[src/rtl/wb_regfile.sv]
// wb_regfile: write-back stage register file.
// The file holds 32 x 32-bit registers. Register 0 always reads zero.
// It has two combinational read ports and a retired-instruction counter.
// Optional feature: define WB_BYPASS_EN to forward the write-back value to a
// read port in the same cycle as the write. Without it, the reads return the
// array contents only.
module wb_regfile #(
  parameter int RETIRE_W = 16
) (
  input  logic                Clk,
  input  logic                Rst,
  input  logic                Valid,
  input  logic                RegWrite,
  input  logic                MemtoReg,
  input  logic [31:0]         ReadData,
  input  logic [31:0]         AluResult,
  input  logic [4:0]          Mux,
  input  logic [4:0]          RdAddrA,
  input  logic [4:0]          RdAddrB,
  output logic [31:0]         RdDataA,
  output logic [31:0]         RdDataB,
  output logic [31:0]         WbData,
  output logic [RETIRE_W-1:0] RetireCount
);

  logic [31:0]         regs_q [0:31];
  logic [RETIRE_W-1:0] retire_q;
  logic [RETIRE_W-1:0] retire_d;
  logic                wr_en;
  logic [4:0]          rd_addr [0:1];
  logic [31:0]         rd_data [0:1];

  // Select the write-back value, and qualify the write (reset drops the instruction).
  always_comb begin
    WbData   = MemtoReg ? ReadData : AluResult;
    wr_en    = Valid && RegWrite && (Mux != 5'd0) && !Rst;
    retire_d = retire_q + RETIRE_W'(1);
  end

  // Update the register array and the retire counter; reset has priority over both.
  always_ff @(posedge Clk) begin
    if (Rst) begin
      for (int i = 0; i < 32; i++) begin
        regs_q[i] <= 32'd0;
      end
      retire_q <= '0;
    end else begin
      if (wr_en) begin
        regs_q[Mux] <= WbData;
      end
      if (Valid) begin
        retire_q <= retire_d;
      end
    end
  end

  assign rd_addr[0] = RdAddrA;
  assign rd_addr[1] = RdAddrB;

  // The two read ports are identical, so generate one read path per port.
  generate
    for (genvar gi = 0; gi < 2; gi++) begin : g_rd
      // Combinational read. Index 0 is forced to zero.
      // When enabled, a qualified write to the same index is forwarded.
      always_comb begin
        rd_data[gi] = regs_q[rd_addr[gi]];
`ifdef WB_BYPASS_EN
        if (wr_en && (rd_addr[gi] == Mux)) begin
          rd_data[gi] = WbData;
        end
`endif
        if (rd_addr[gi] == 5'd0) begin
          rd_data[gi] = 32'd0;
        end
      end
    end
  endgenerate

  assign RdDataA     = rd_data[0];
  assign RdDataB     = rd_data[1];
  assign RetireCount = retire_q;

endmodule
[config.mk]
export PLATFORM = ihp-sg13g2
export DESIGN_NAME = wb_regfile
export DESIGN_NICKNAME = d
export VERILOG_FILES = /design/src/rtl/wb_regfile.sv
export SDC_FILE = /design/constraint.sdc
export NUM_CORES = 2
export LEC_CHECK = 0
export BUFFER_PORTS_ARGS = -buffer_cell sg13g2_buf_4
export CAP_MARGIN = 20
export CORE_ASPECT_RATIO = 1.4
export CORE_MARGIN = 24
export CORE_UTILIZATION = 40
export CTS_BUF_LIST = sg13g2_buf_8
export CTS_CLUSTER_DIAMETER = 30
export DETAILED_ROUTE_END_ITERATION = 12
export GPL_ROUTABILITY_DRIVEN = 0
export SETUP_SLACK_MARGIN = 0.4
export SLEW_MARGIN = 40
export SYNTH_ARGS = -nofsm -noshare
export SYNTH_HDL_FRONTEND = slang
export SYNTH_SLANG_ARGS = --single-unit
[constraint.sdc]
create_clock -name Clk -period 2.51 [get_ports Clk]
set_clock_uncertainty 0.05 [all_clocks]
set_input_delay 0.502 -clock Clk [delete_from_list [all_inputs] [get_ports Clk]]
set_output_delay 0.502 -clock Clk [all_outputs]
set_load 0.01 [all_outputs]
==> reports/results.tsv <==
stage	metric	value	unit
run	cap_violations	0	
drt	vias	52100	
drt	final_antenna_net_count	0	
worst_setup_path	worstSetupEndpointType	primary output	
sta	drv_fanout	1	
sta	fmax	0.374	GHz
yosys	yosysSeqAreaShare	0.452	
drt	top_layer	Metal5	
drt	drc	0	
drt	wl_metal4	23.6	mm
sta	hold_ws	0.194	ns
sta	worst_pin_slew	0.763	ns
sta	timing.final.crit_share	1.06	
place	io_buffers	195	
worst_hold_path	hp-class	in -> reg	
sta	min_period	2.67	ns
sta	rsz0062_at_grt	true	
clock_network	tritoncts	done	
drt	wl_per_cell	40.4	µm
pwr	leakage	9.35	µW
worst_setup_path	crit_type	in -> out	
grt	grt_pass1_wl	429	mm
drt	drtIter0Drc	4291	
finish	multi_input_area	0.0503	mm²
drt	dr.pass1.iters	5	
yosys	yosysTopAreaCellShare	0.452	
sta	slew_headroom	0.696	
yosys	yosysWarnings	1	
finish	n_fill_cell	14600	
sta	final_max_slew_viol_count	0	
worst_setup_path	critical_path_arrival	2.12	ns
grt	gr-usage-all-layers	0.117	
pwr	p_per_area	312	mW/mm²
yosys	synthMostInstantiatedCell	o21ai_1	
yosys	postSynthAreaPerCell	20.5	µm²
status	status	complete, but fails checks	
drt	viasPerCell	6.89	
drt	wl_metal2	156	mm
worst_setup_path	critPathSlowestCell	a221oi_1	
place	dp_cells	6975	
yosys	yosys.cell_types.count	37	
worst_setup_path	path_buf_inv	7	
sta	fin_tns_setup	-0.422	ns
finish	drive_gt1_frac	0.165	
sta	hold_violations	0	
yosys	synth-seq-cells	1008	
worst_setup_path	path_max_fanout	4	
worst_setup_path	cp_common_cell	buf_16	
grt	grt_max_degree	17	
clock_network	ctsHoldBuffers	0	
status	violations	fanout limit, setup timing	
place	place_ws	-0.526	ns
worst_setup_path	slowest_delay	0.50	ns
clock_network	clock-root-buffer	buf_8	
yosys	yosys_most_used_dff	dfrbpq_1	
grt	grt_antenna_before_repair	3	
worst_setup_path	crit_family	buffers and inverters	
yosys	synth_top_area_cell	dfrbpq_1	
worst_setup_path	crit_path_start_kind	primary input	
worst_setup_path	required	1.96	ns
finish	fin_util	0.506	
floorplan	num_rows	162	
place	dp_hpwl	235	mm
floorplan	io_pins	196	
clock_network	insertion_delay	0.49	ns
finish	register_area	0.0494	mm²
clock_network	cts_num_sinks	1008	
clock_network	clock_path_buffers	4	
sta	finalSetupViolCount	4	
sta	fin_ws	-0.162	ns
yosys	netlist_top_cells_area	dfrbpq_1, mux4_1, nand3b_1	
worst_setup_path	crit_chain	buf_16, buf_16, buf_16, buf_16, buf_16, buf_1, mux2_1, mux2_1, a21o_1, a221oi_1, a221oi_1, buf_4	
clock_network	numCtsBuffers	319	
floorplan	core-area	0.270	mm²
drt	wirelength	306	mm
finish	syn_to_final_growth	25.3	%
yosys	syn-instance-count	5323	
yosys	synth_common_cells	o21ai_1, dfrbpq_1, nand3b_1, mux4_1, mux2_1	
finish	stdcell_count	7567	
floorplan	dieArea	0.326	mm²
floorplan	start_util	0.404	
floorplan	die_w	490	µm
pwr	peakVddDrop	15.1	mV
grt	grt-ovfl-total	0	
drt	wl_metal3	126	mm
clock_network	cts.clk_slew.worst_paths	0.02	ns
yosys	synth_area	0.109	mm²
clock_network	htree_levels	6	
floorplan	taps	0	
floorplan	fp.dieH	666	µm
finish	final_nets	7485	
grt	grt_pass1_vias	50400	
## placed cells by master (no fill, tap or decap), types with 5 or more instances in the layout
cell type and instances:
nor2_1 58, mux2_2 5, buf_16 116, dfrbpq_2 7, and2_1 43, nor3_1 10, o21ai_1 1098, nand3b_1 939
and2_2 5, a21o_1 31, nand2b_1 143, inv_2 56, a21oi_2 17, nand2_2 14, nand3_1 25, xnor2_1 6
buf_1 779, dfrbpq_1 1001, nand2_1 131, a22oi_1 72, nor3_2 15, buf_2 162, inv_4 27, a21oi_1 66
nand4_1 7, or2_1 9, nor2_2 6, tiehi 1008, buf_8 532, nor2b_1 54, inv_1 73, xor2_1 7
nor4_1 8, a221oi_1 98, nor4_2 22, mux4_1 385, mux2_1 253, nor2b_2 10, buf_4 251
## final timing paths
| path | cells past startpoint | slack [ns] | startpoint | end |
|---|---|---|---|---|
| hold reg to reg | 2 | 0.26 | regs_q[14][13]$_SDFFCE_PN0P_ | regs_q[14][13]$_SDFFCE_PN0P_ |
| hold / removal | 3 | 0.19 | Valid | RetireCount[0]$_SDFFE_PP0P_ |
| setup / recovery | 12 | -0.16 | RdAddrA[1] | RdDataA[21] |
| setup reg to reg | 5 | 1.10 | RetireCount[0]$_SDFFE_PP0P_ | RetireCount[13]$_SDFFE_PP0P_ |
## worst reg2reg max path, stage by stage (launching register included)
cell	delay, ns
dfrbpq_1	0.24
nand4_1	0.29
nor3_2	0.23
and4_1	0.25
nand3_1	0.11
mux2_1	0.14
## repair_timing
item | in CTS | in global routing
pin swaps | 111 | 80
endpoints found under the setup margin | 70 | 72
setup buffers | 77 | 28
resized for setup | 487 | 129
endpoints found under the hold margin | 0 | 0
cloned | 0 | 0
## per-layer routing
layer   up-vias  global-route usage
Metal1    24400                   -
Metal3     2466               0.174
Metal2    25200               0.296
Metal4       36              0.0107
Metal5        -           0.0000521
## logic make-up after synthesis
kind of cell	Yosys count	synth area share
XOR/XNOR	13	0.00173
other	1	0.0000665
AO/OA/AOI/OAI	1383	0.122
buffers and inverters	762	0.0912
multiplexers	643	0.177
flip-flops	1008	0.452
AND/OR/NAND/NOR	1513	0.155
## registers in the layout, summed over array words and instances (netlist names)
signal       count
regs_q         992
RetireCount     16
## through the flow
step | total power, µW | instance area [µm²]
5_1_grt | 43600 | 137000
2_1_floorplan | 24200 | 116000
6_report | 42700 | 137000
3_3_place_gp | 25200 | 121000
4_1_cts | 42400 | 135000
3_5_place_dp | 25200 | 121000
## power breakdown
group,internal (µW),switching (µW)
registers,21800,36.1
logic,1980,1730
clock network,11100,6010
## cell type report
cell class / count / share of cell area
clock inverter: 114 / 0.00624
timing repair buffer: 1468 / 0.145
multi-input combinational: 3552 / 0.368
antenna: 1 / 0.0000398
tie: 1008 / 0.0535
clock buffer: 372 / 0.0642
sequential: 1008 / 0.361
inverter: 44 / 0.00206
No activity file was read; power rests on OpenSTA's default activity.
